**src/rtl/apb_cmd_sequencer.sv**
```systemverilog
// apb_cmd_sequencer: buffers host read/write commands in a small FIFO and
// issues them one at a time to the APB master's system interface. Each
// command produces exactly one response (data or error) on a valid/ready port.
module apb_cmd_sequencer #(
    parameter int CMD_DEPTH = 4,
    parameter int WD_LIMIT  = 64
) (
    input  logic                       apb_clk,
    input  logic                       sys_reset,
    input  logic                       cmd_valid,
    output logic                       cmd_ready,
    input  logic [7:0]                 cmd_addr,
    input  logic [31:0]                cmd_wdata,
    input  logic                       cmd_write,
    output logic                       rsp_valid,
    input  logic                       rsp_ready,
    output logic [31:0]                rsp_rdata,
    output logic                       rsp_err,
    output logic                       rsp_write,
    output logic [$clog2(CMD_DEPTH):0] cmd_level,
    output logic [7:0]                 err_count,
    output logic                       busy,
    output logic [7:0]                 m_addr,
    output logic [31:0]                m_data,
    output logic                       m_data_dir,
    output logic                       m_data_valid,
    input  logic [31:0]                m_read_out_data,
    input  logic                       m_transaction_done,
    input  logic                       m_tranerr
);

    localparam int AW  = $clog2(CMD_DEPTH);
    localparam int WDW = $clog2(WD_LIMIT + 1);
    localparam logic [AW:0]    LEVEL_FULL = (AW + 1)'(CMD_DEPTH);
    localparam logic [WDW-1:0] WD_LAST    = WDW'(WD_LIMIT - 1);

    typedef enum logic [1:0] {
        S_IDLE  = 2'd0,
        S_ISSUE = 2'd1,
        S_WAIT  = 2'd2,
        S_RESP  = 2'd3
    } state_t;

    state_t r_state;
    state_t w_next;

    logic [7:0]  r_fifo_addr  [CMD_DEPTH];
    logic [31:0] r_fifo_wdata [CMD_DEPTH];
    logic        r_fifo_write [CMD_DEPTH];
    logic [AW-1:0] r_wr_ptr;
    logic [AW-1:0] r_rd_ptr;
    logic [AW:0]   r_level;

    logic [7:0]  r_m_addr;
    logic [31:0] r_m_data;
    logic        r_m_dir;

    logic [WDW-1:0] r_wd;
    logic        r_rsp_valid;
    logic [31:0] r_rsp_rdata;
    logic        r_rsp_err;
    logic        r_rsp_write;
    logic [7:0]  r_err_count;

    logic w_push;
    logic w_pop;
    logic w_exit;
    logic w_fifo_empty;

    assign w_fifo_empty = (r_level == '0);
    assign cmd_ready    = (r_level != LEVEL_FULL);
    assign w_push       = cmd_valid && cmd_ready;

    // Next-state and pop/exit decode; done outranks tranerr, which outranks the watchdog.
    always_comb begin
        w_next = r_state;
        w_pop  = 1'b0;
        w_exit = 1'b0;
        case (r_state)
            S_IDLE: begin
                if (!w_fifo_empty) begin
                    w_pop  = 1'b1;
                    w_next = S_ISSUE;
                end
            end
            S_ISSUE: w_next = S_WAIT;
            S_WAIT: begin
                if (m_transaction_done || m_tranerr || (r_wd == WD_LAST)) begin
                    w_exit = 1'b1;
                    w_next = S_RESP;
                end
            end
            S_RESP: begin
                if (r_rsp_valid && rsp_ready) begin
                    w_next = S_IDLE;
                end
            end
            default: w_next = S_IDLE;
        endcase
    end

    // State register.
    always_ff @(posedge apb_clk or negedge sys_reset) begin
        if (!sys_reset) begin
            r_state <= S_IDLE;
        end else begin
            r_state <= w_next;
        end
    end

    // FIFO storage; contents are only meaningful below the occupancy count, so no reset.
    always_ff @(posedge apb_clk) begin
        if (w_push) begin
            r_fifo_addr[r_wr_ptr]  <= cmd_addr;
            r_fifo_wdata[r_wr_ptr] <= cmd_wdata;
            r_fifo_write[r_wr_ptr] <= cmd_write;
        end
    end

    // FIFO pointers and occupancy; a simultaneous push and pop leaves the level unchanged.
    always_ff @(posedge apb_clk or negedge sys_reset) begin
        if (!sys_reset) begin
            r_wr_ptr <= '0;
            r_rd_ptr <= '0;
            r_level  <= '0;
        end else begin
            if (w_push) begin
                r_wr_ptr <= r_wr_ptr + 1'b1;
            end
            if (w_pop) begin
                r_rd_ptr <= r_rd_ptr + 1'b1;
            end
            if (w_push && !w_pop) begin
                r_level <= r_level + 1'b1;
            end else if (w_pop && !w_push) begin
                r_level <= r_level - 1'b1;
            end
        end
    end

    // Master holding registers, loaded on pop and stable until the next pop.
    always_ff @(posedge apb_clk or negedge sys_reset) begin
        if (!sys_reset) begin
            r_m_addr <= '0;
            r_m_data <= '0;
            r_m_dir  <= 1'b0;
        end else if (w_pop) begin
            r_m_addr <= r_fifo_addr[r_rd_ptr];
            r_m_data <= r_fifo_write[r_rd_ptr] ? r_fifo_wdata[r_rd_ptr] : 32'd0;
            r_m_dir  <= r_fifo_write[r_rd_ptr];
        end
    end

    // Watchdog counts WAIT cycles; it sits at zero in every other state.
    always_ff @(posedge apb_clk or negedge sys_reset) begin
        if (!sys_reset) begin
            r_wd <= '0;
        end else if (r_state == S_WAIT) begin
            r_wd <= r_wd + 1'b1;
        end else begin
            r_wd <= '0;
        end
    end

    // Response capture on WAIT exit; held until the host handshake.
    always_ff @(posedge apb_clk or negedge sys_reset) begin
        if (!sys_reset) begin
            r_rsp_valid <= 1'b0;
            r_rsp_rdata <= '0;
            r_rsp_err   <= 1'b0;
            r_rsp_write <= 1'b0;
        end else if (w_exit) begin
            r_rsp_valid <= 1'b1;
            r_rsp_write <= r_m_dir;
            if (m_transaction_done) begin
                r_rsp_err   <= 1'b0;
                r_rsp_rdata <= r_m_dir ? 32'd0 : m_read_out_data;
            end else begin
                r_rsp_err   <= 1'b1;
                r_rsp_rdata <= 32'd0;
            end
        end else if ((r_state == S_RESP) && rsp_ready) begin
            r_rsp_valid <= 1'b0;
        end
    end

    // Saturating count of error exits (master error or watchdog).
    always_ff @(posedge apb_clk or negedge sys_reset) begin
        if (!sys_reset) begin
            r_err_count <= '0;
        end else if (w_exit && !m_transaction_done && (r_err_count != 8'hFF)) begin
            r_err_count <= r_err_count + 1'b1;
        end
    end

    assign m_data_valid = (r_state == S_ISSUE);
    assign m_addr       = r_m_addr;
    assign m_data       = r_m_data;
    assign m_data_dir   = r_m_dir;
    assign rsp_valid    = r_rsp_valid;
    assign rsp_rdata    = r_rsp_rdata;
    assign rsp_err      = r_rsp_err;
    assign rsp_write    = r_rsp_write;
    assign cmd_level    = r_level;
    assign err_count    = r_err_count;
    assign busy         = (r_state != S_IDLE) || !w_fifo_empty;

endmodule

```
**config.mk**
```make
export PLATFORM = ihp-sg13g2
export DESIGN_NAME = apb_cmd_sequencer
export DESIGN_NICKNAME = d
export VERILOG_FILES = /design/src/rtl/apb_cmd_sequencer.sv
export SDC_FILE = /design/constraint.sdc
export NUM_CORES = 1
export LEC_CHECK = 0
export ABC_AREA = 1
export BUFFER_PORTS_ARGS = -buffer_cell sg13g2_buf_2
export CORE_MARGIN = 25
export CORE_UTILIZATION = 35
export CTS_CLUSTER_DIAMETER = 80
export CTS_CLUSTER_SIZE = 5
export DETAILED_ROUTE_END_ITERATION = 7
export PLACE_DENSITY_LB_ADDON = 0.08
export SLEW_MARGIN = 5
export SYNTH_ARGS = -nofsm -noshare
export SYNTH_HDL_FRONTEND = slang
export SYNTH_SLANG_ARGS = --single-unit
```
**constraint.sdc**
```tcl
create_clock -name apb_clk -period 1.5 [get_ports apb_clk]
set_clock_uncertainty 0.05 [all_clocks]
set_input_delay 0.3 -clock apb_clk [delete_from_list [all_inputs] [get_ports apb_clk]]
set_output_delay 0.3 -clock apb_clk [all_outputs]
set_load 0.02 [all_outputs]
```
[Word level (Yosys, flattened, before mapping)]
Memories as Yosys holds them, arrays and structs flattened. A register that Yosys moved wholly into a read port is not among the register bits.
Cells that the tools add are included.
Cells by class
  add/sub/neg operators: 6
  equal/unequal tests: 9
  mux-type cells: 19
  reductions and logical operators: 21
Operators by type and width (count)
  two-way mux 32 bit: 3
  two-way mux 1 bit: 9
  adder 8 x 1 -> 8 bit (second input constant): 1
  inequality test 8 bit (second input constant): 1
  case mux 2 bit (4 select lines): 1
  adder 7 x 1 -> 7 bit (second input constant): 1
  equality test 7 x 6 -> 1 bit (second input constant): 1
  logical AND 1 bit: 7
  two-way mux 7 bit: 1
  two-way mux 2 bit: 3
  two-way mux 3 bit: 2
  inequality test 2 bit (second input constant): 3
  nonzero test 2 bit: 3
  zero test 1 bit: 5
  adder 2 x 1 -> 2 bit (second input constant): 2
  equality test 2 bit (second input constant): 2
  adder 3 x 1 -> 3 bit (second input constant): 1
  zero test 3 bit: 1
  logical OR 1 bit: 3
  inequality test 3 bit (second input constant): 1
  AND reduction 3 bit: 1
  subtractor 3 x 1 -> 3 bit (second input constant): 1
  equality test 2 x 1 -> 1 bit (second input constant): 1
  zero test 2 bit: 1
Word-level totals
  bits in registers: 92
  bits in writable memories: 164
  input bits: 79
  output and inout bits: 90
  word-level logic and storage cells: 70
  memories: 3
Memory list
  r_fifo_wdata: depth 4, bits a word 32, rd ports 1, clocked after Yosys merged registers in 0, wr ports 1, RTL line 48  | logic [31:0] r_fifo_wdata [CMD_DEPTH];
  r_fifo_addr: depth 4, bits a word 8, rd ports 1, clocked after Yosys merged registers in 1, wr ports 1, RTL line 47  | logic [7:0] r_fifo_addr [CMD_DEPTH];
  r_fifo_write: depth 4, bits a word 1, rd ports 1, clocked after Yosys merged registers in 0, wr ports 1, RTL line 49  | logic r_fifo_write [CMD_DEPTH];

[Depth between registers and ports, before layout]
Gate-level depths: netlist (run 1).
  word-level depth: 6
  mapped depth: 10
  gate-level depth less buffers: 8

[Least setup slack after synthesis (run 1)]
No wires, ideal clock.
  kind: register -> register
  from: register r_level[0], in the netlist cmd_level[0]
  to: memory r_fifo_wdata[1][0]
  setup time: 0.128 ns
  arrival time: 1.092 ns
  required time: 1.322 ns
  slack: 0.230 ns
  stages on the path, launching flop included: 10
  path buffers: 3
  clock period less this slack: 1.270 ns
  cells stage by stage: dfrbpq_1 nor2_2 nand2_1 nand2_1 inv_2 nand3_1 buf_1 buf_8 buf_2 o21ai_1
On the way
  word-level cells in the longest chain between the ends: 4
RTL lines
  from (decl): RTL line 52  | logic [AW:0] r_level;
  from (signal assigned): RTL line 134  | r_level <= r_level + 1'b1;
  from (signal assigned): RTL line 136  | r_level <= r_level - 1'b1;
  inequality test 3 bit: RTL line 71  | assign cmd_ready = (r_level != LEVEL_FULL);
  named net cmd_ready: RTL line 11  | output logic cmd_ready,
  logical AND 1 bit: RTL line 72  | assign w_push = cmd_valid && cmd_ready;
  two-way mux 1 bit: RTL line 113  | if (w_push) begin
  two-way mux 1 bit (implied by the code): RTL line 115  | r_fifo_wdata[r_wr_ptr] <= cmd_wdata;
  to (decl): RTL line 48
The timed path passes the listed nets, and every way through them passes these cells.

[Worst setup path after layout (run 1)]
  from: register r_wd[0]
  to: register r_rsp_rdata[14], in the netlist rsp_rdata[14]
On the way
  word-level cells in the longest chain between the ends: 4
RTL lines
  from (decl): RTL line 58  | logic [WDW-1:0] r_wd;
  from (signal assigned): RTL line 159  | r_wd <= r_wd + 1'b1;
  equality test 7 x 6 -> 1 bit: RTL line 88  | if (m_transaction_done || m_tranerr || (r_wd == WD_LAST)) begin
  logical OR 1 bit: RTL line 88
  two-way mux 1 bit: RTL line 88
  two-way mux 1 bit: RTL line 79  | case (r_state)
  to (signal assigned): RTL line 177  | r_rsp_rdata <= r_m_dir ? 32'd0 : m_read_out_data;
  to (decl): RTL line 60  | logic [31:0] r_rsp_rdata;
Every way passes these cells.
A chain may end at the register's enable or synchronous reset.

==> results of run 1 <==
through the flow:
step	cell area [um^2]	instances	TNS (ns)	hold slack (ns)
after floorplan	22400	1420	0	0.214
after global routing	27300	1733	0	0.0579
after global placement	24500	1662	0	0.227
after detailed placement	24500	1665	-0.00822	0.230
after CTS	27200	1732	0	0.0630
final	27300	1733	0	0.0984
flip-flops by register name, summed over array words and instances (netlist names), 2 cells and up:
name          count
r_fifo_addr      32
r_rd_ptr          2
m_data           32
r_wd              7
r_wr_ptr          2
m_addr            8
err_count         8
cmd_level         3
r_fifo_write      4
r_fifo_wdata    128
rsp_rdata        32
r_state           2
cell type report:
| class | count | area (um^2) |
|---|---|---|
| clock inverter | 1 | 5.44 |
| sequential | 264 | 12900 |
| timing repair buffer | 331 | 2920 |
| fill | 3576 | 32200 |
| inverter | 105 | 575 |
| multi-input combinational | 803 | 6890 |
| tie | 164 | 1190 |
| clock buffer | 65 | 2750 |
layer usage:
metal	up-vias	routed length [um]	track usage, %
Metal1	5121	-	-
Metal2	4102	22600	14.6
Metal3	34	22000	11.8
Metal4	0	165	0
Metal5	-	0	0
final timing paths:
| kind | from | to | slack (ns) | cells past startpoint |
|---|---|---|---|---|
| setup / recovery | r_wd[0] | rsp_rdata[14] | 0.13 | 8 |
| hold / removal | m_read_out_data[13] | rsp_rdata[13] | 0.1 | 3 |
| setup reg to reg | r_wd[0] | rsp_rdata[14] | 0.13 | 8 |
| hold reg to reg | rsp_rdata[1] | rsp_rdata[1] | 0.23 | 2 |
| max in group asynchronous | sys_reset | rsp_rdata[24] | 0.65 | 5 |
| min in group asynchronous | sys_reset | m_data[20] | 0.16 | 1 |
cells in the mapped netlist:
cell type / instances / share of area [%]
inv_2: 2 / 0.068
a21oi_1: 80 / 3.4
buf_1: 30 / 1.0
nand4_1: 3 / 0.15
nand3b_1: 1 / 0.060
a22oi_1: 32 / 1.6
nor2_2: 3 / 0.15
nand2b_1: 1 / 0.043
buf_16: 1 / 0.21
buf_4: 9 / 0.62
nor3_2: 1 / 0.077
inv_1: 103 / 2.6
xor2_1: 4 / 0.27
nor2b_1: 3 / 0.13
buf_2: 41 / 1.8
tiehi: 1 / 0.034
nand2_2: 16 / 0.82
nand3_1: 17 / 0.73
nand2_1: 342 / 12
nor3_1: 3 / 0.13
a21oi_2: 1 / 0.068
a21o_1: 2 / 0.12
mux2_1: 9 / 0.77
nor2_1: 18 / 0.62
dfrbpq_1: 264 / 61
o21ai_1: 261 / 11
buf_8: 3 / 0.33
xnor2_1: 6 / 0.41
worst max-delay path: stages, from the launching register on:
cell and delay [ns]:
dfrbpq_1 0.21, nand2_2 0.07, nor3_2 0.13, nand4_1 0.19, nand2_1 0.07, nand2_1 0.10
buf_1 0.14, buf_1 0.16, o21ai_1 0.12
where the power goes:
part / switching, mW / internal [mW] / total [mW]
Sequential: 1.04 / 13.7 / 14.7
Clock: 2.49 / 5.81 / 8.30
Combinational: 4.21 / 2.56 / 6.77
Total: 7.74 / 22.0 / 29.8
what timing repair did:
item / 4_1_cts / 5_1_grt
endpoints found under the setup margin: 3 / 53
hold buffers: 0 / 0
setup buffers: 1 / 1
gates cloned: 0 / 0
resized for setup: 0 / 5
cell families after synthesis:
kind of cell,after synthesis,share of synthesized area [%]
simple gates,408,14.6
compound gates,376,16.4
flops,264,60.9
buf+inv,189,6.65
xor+xnor,10,0.683
mux,9,0.769
other cells,1,0.0342
==> impl_summary.log, run 1 <==
INFO  metric run_status = completed
INFO  metric wl_per_cell = 25.9 um
INFO  metric cts-root-buf = buf_8
INFO  metric final_cell_mix = nand2_1 (341), dfrbpq_1 (264), o21ai_1 (261), buf_2 (197), tiehi (164)
INFO  metric grt_use_total = 6.56%
INFO  metric synth-seq-area-share = 60.9%
INFO  metric design.die.area = 87,800 um^2
INFO  metric ys_ff_latch = 264
INFO  metric cts.sinks = 264
INFO  metric power_per_cell_area = 1090 nW/um^2
INFO  metric post-route-min-period = 1.37 ns
INFO  metric yosysWarnings = 1
INFO  metric start_util = 35.7%
INFO  metric finalCoreUtilization = 45.9%
INFO  metric layout_setup_ws = 0.133 ns
INFO  metric dr_total_vias = 9,257
INFO  metric finalHoldViolCount = 0
INFO  metric req_time_crit_path = 1.64 ns
INFO  metric synth_cell_type_count = 28
INFO  metric vdd_drop_max = 20.7 mV
INFO  metric cts.clk_slew.worst_paths = 0.02 ns
INFO  metric tapCellCount = 0
INFO  metric timing.final.setup_violations = 0
INFO  metric fp.dieW = 296 um
INFO  metric boundaryPins = 169
INFO  metric wirelength = 44,800 um
INFO  metric layout-area-overhead-vs-synth = 28.4%
INFO  metric nets = 1,810
INFO  metric grt_first_pass_wirelength = 68,100 um
INFO  metric clk_path_buf_depth = 3
INFO  metric setup.worst_path.start_class = register
INFO  metric p_total = 29.8 mW
INFO  metric drc = 0
INFO  metric drive_gt1_share = 17.5%
INFO  metric hpwl = 34,500 um
INFO  metric drtIter0Drc = 333
INFO  metric rsz0062_at_grt = no
INFO  metric setup.worst_path.end_class = register
INFO  metric placeableCoreArea = 59,500 um^2
INFO  metric grt_max_degree = 9
INFO  metric first_global_vias = 9,886
INFO  metric cts_htree_levels = 3
INFO  metric grt_antenna_before_repair = 0
INFO  metric max-cap-violations = 0
INFO  metric dp_slack = -0.00696 ns
INFO  metric clock.fmax = 0.731 GHz
INFO  metric arr_time_crit_path = 1.51 ns
INFO  metric period_utilization = 91.1%
INFO  metric tritoncts = built
INFO  metric setup.worst_path.class = reg2reg
INFO  metric post_drt_via_cell_ratio = 5.34
INFO  metric core_rows = 64
INFO  metric detail-route-antenna-nets = 0
INFO  metric timing_max_transition_violations_final = 0
INFO  metric synthesized_area_per_cell = 16.9 um^2
INFO  metric drt-pass1-iter-count = 4
INFO  metric power_leakage = 2180 nW
INFO  metric relSlewSlack = 89.1%
INFO  metric num_antenna_cells = 0
INFO  metric cts_buf_count = 62
INFO  metric globalRouteOverflowTotal = 0
INFO  metric count_of_mapped_cells_out_of_synthesis = 1,257
INFO  metric fanout_violations = 0
INFO  metric worst_pin_slew = 0.274 ns
INFO  metric clock_network_latency_to_the_later_pin_of_the_worst_skew_pair = 0.33 ns
INFO  metric portBuffers = 168
INFO  metric mappedNetlistArea = 21,200 um^2
INFO  metric leading_cell_type_in_the_layout_fill_and_taps_excluded = nand2_1
INFO  metric gp_congestion = 0.561
INFO  metric hold_class = in2reg
INFO  metric die-height = 296 um
INFO  metric crit_fanout = 8
No activity file was read; power rests on OpenSTA's default activity.
==> inputs of run 2 (changes only) <==
--- a/config.mk
+++ b/config.mk
@@ -9,7 +9,7 @@
 export BUFFER_PORTS_ARGS = -buffer_cell sg13g2_buf_2
 export CORE_MARGIN = 25
 export CORE_UTILIZATION = 35
-export CTS_CLUSTER_DIAMETER = 80
+export CTS_BUF_LIST = sg13g2_buf_2 sg13g2_buf_4 sg13g2_buf_8
 export CTS_CLUSTER_SIZE = 5
 export DETAILED_ROUTE_END_ITERATION = 7
 export PLACE_DENSITY_LB_ADDON = 0.08
==> run 2 against run 1 <==
- flip-flop and latch count did not move
- maximum frequency fell by 0.58%
- die area did not move
- cell count rose by 0.12%
- count of clock-buffer cells in the layout did not move
- worst hold slack improved by 0.030 ns
- sequential power barely moved
- clock power fell by 38%
- critical path type unchanged
- largest cell class unchanged
- via count barely moved
- largest power group unchanged
- highest routed layer unchanged
- non-clock buffer count rose by 2
- worst setup slack got worse by 0.0079 ns
- global-route usage barely moved
==> impl_summary.log, run 2 (synthesized netlist as in run 1, its figures left out) <==
INFO  metric run_status = completed
INFO  metric post-route-min-period = 1.38 ns
INFO  metric worst_pin_slew = 0.296 ns
INFO  metric start_util = 35.7%
INFO  metric gp_congestion = 0.561
INFO  metric largest_register_ffs = 128
INFO  metric nets = 1,812
INFO  metric die-height = 296 um
INFO  metric worst_setup_path_endpoint = rsp_rdata[14]
INFO  metric crit_fanout = 8
INFO  metric drt-pass1-iter-count = 4
INFO  metric power_per_cell_area = 1020 nW/um^2
INFO  metric worst_setup_path_startpoint = r_wd[1]
INFO  metric cts_buf_count = 62
INFO  metric power_leakage = 2210 nW
INFO  metric globalRouteOverflowTotal = 0
INFO  metric worst-r2r-setup-slack = 0.12 ns
INFO  metric hold_class = in2reg
INFO  metric regToRegEndpoint = rsp_rdata[14]
INFO  metric design.die.area = 87,800 um^2
INFO  metric detail-route-antenna-nets = 0
INFO  metric placeableCoreArea = 59,500 um^2
INFO  metric cp_top_family = simple AND/OR/NAND/NOR gates
INFO  metric clock.fmax = 0.727 GHz
INFO  metric rsz0062_at_grt = no
INFO  metric cts.clk_slew.worst_paths = 0.03 ns
INFO  metric wl_metal4 = 126 um
INFO  metric num_antenna_cells = 0
INFO  metric arr_time_crit_path = 1.49 ns
INFO  metric max-cap-violations = 0
INFO  metric portBuffers = 168
INFO  metric clk_path_buf_depth = 3
INFO  metric grt_use_total = 6.55%
INFO  metric grt_first_pass_wirelength = 67,900 um
INFO  metric wl_per_cell = 25.8 um
INFO  metric routedLengthmetal2 = 22,500 um
INFO  metric grt_max_degree = 9
INFO  metric cts_htree_levels = 3
INFO  metric fp.dieW = 296 um
INFO  metric placed_cells_incl_taps = 1,665
INFO  metric hpwl = 34,500 um
INFO  metric r2r-start = r_wd[1]
INFO  metric tapCellCount = 0
INFO  metric critical_path_cell_count = 8
INFO  metric final_cell_count_no_fill = 1,735
INFO  metric dr_total_vias = 9,266
INFO  metric finalCoreUtilization = 43.8%
INFO  metric drive_gt1_share = 17.5%
INFO  metric fanout_violations = 0
INFO  metric critical_path.cell_chain = nand2_2 -> nor3_2 -> nand4_1 -> nand2_1 -> nand2_1 -> buf_1 -> buf_1 -> o21ai_1
INFO  metric setup.worst_path.class = reg2reg
INFO  metric p_total = 26.6 mW
INFO  metric core_rows = 64
INFO  metric cp.buffers_inverters = 2
INFO  metric boundaryPins = 169
INFO  metric reg2regPathDepth = 8
INFO  metric period_utilization = 91.7%
INFO  metric leading_cell_type_in_the_layout_fill_and_taps_excluded = nand2_1
INFO  metric post_drt_via_cell_ratio = 5.34
INFO  metric setup.worst_path.end_class = register
INFO  metric layout-area-overhead-vs-synth = 22.7%
INFO  metric finalHoldViolCount = 0
INFO  metric drtIter0Drc = 331
INFO  metric clock_network_latency_to_the_later_pin_of_the_worst_skew_pair = 0.30 ns
INFO  metric critical-path-max-stage-delay = 0.21 ns
INFO  metric wirelength = 44,700 um
INFO  metric grt_antenna_before_repair = 0
INFO  metric metal3_length = 22,100 um
INFO  metric slowest_stage = dfrbpq_1
INFO  metric cts.sinks = 264
INFO  metric timing.final.setup_violations = 0
INFO  metric timing_max_transition_violations_final = 0
INFO  metric cts-root-buf = buf_8
INFO  metric req_time_crit_path = 1.61 ns
INFO  metric vdd_drop_max = 23.4 mV
INFO  metric final_cell_mix = nand2_1 (341), dfrbpq_1 (264), o21ai_1 (261), buf_2 (198), tiehi (164)
INFO  metric drc = 0
INFO  metric tritoncts = built
INFO  metric relSlewSlack = 88.2%
INFO  metric first_global_vias = 9,898
INFO  metric largest-register = r_fifo_wdata
INFO  metric setup.worst_path.start_class = register
[run 2: cell types whose count changed in the layout (fill, tap and decap cells not counted)]
cell,change
buf_1,+2
buf_4,-1
buf_2,+1
buf_16,-56
buf_8,+56
[run 2: worst reg2reg max path, delay by kind of cell (launching register included)]
| family | cells | stage delay (ns) |
|---|---|---|
| and+or+nand+nor | 5 | 0.56 |
| buffers and inverters | 2 | 0.30 |
| DFF | 1 | 0.21 |
| AOI/OAI and AO/OA | 1 | 0.12 |
[run 2: repair_timing]
item,CTS,global route
hold buffers,0,0
setup buffers,3,1
gates resized for setup,0,5
endpoints found under the setup margin,6,22
[run 2: metrics by stage]
stage / cell area (um^2) / hold WS, ns / TNS (ns) / setup slack (ns)
4_1_cts: 26000 / 0.100 / 0 / 0.0749
6_report: 26100 / 0.129 / 0 / 0.125
3_3_place_gp: 24500 / 0.227 / 0 / 0.0320
2_1_floorplan: 22400 / 0.214 / 0 / 0.230
3_5_place_dp: 24500 / 0.230 / -0.00822 / -0.00696
5_1_grt: 26100 / 0.0941 / 0 / 0.00154
[run 2: cell type report]
type / instances / area, um^2
multi-input cells: 803 / 6890
tie cells: 164 / 1190
repair buffers: 333 / 2930
clock buffers: 65 / 1530
inverters: 105 / 575
fillers: 3688 / 33400
clock inverters: 1 / 5.44
flip-flops and latches: 264 / 12900
[run 2: per-layer routing]
metal / GRT usage (%) / part of all wire (%)
Metal5: 0 / 0
Metal4: 0 / 0.28
Metal3: 11.9 / 49
Metal2: 14.5 / 50
[run 2: report_power, final]
| part | internal (mW) | switching (mW) | total (mW) |
|---|---|---|---|
| clock | 3.17 | 2.01 | 5.18 |
| combinational | 2.56 | 4.21 | 6.76 |
| sequential | 13.6 | 1.04 | 14.7 |
| total | 19.4 | 7.25 | 26.6 |
[run 2: worst min-delay path by stage]
stage | slack, ns | depth (start not counted) | from | end
after floorplan | 0.21 | 2 | r_wd[2] | r_wd[2]
after global placement | 0.23 | 2 | r_fifo_addr[3][3] | r_fifo_addr[3][3]
after CTS | 0.10 | 3 | m_read_out_data[15] | rsp_rdata[15]
after global routing | 0.09 | 3 | m_read_out_data[15] | rsp_rdata[15]
final | 0.13 | 3 | m_read_out_data[13] | rsp_rdata[13]
after detailed placement | 0.23 | 2 | rsp_rdata[7] | rsp_rdata[7]
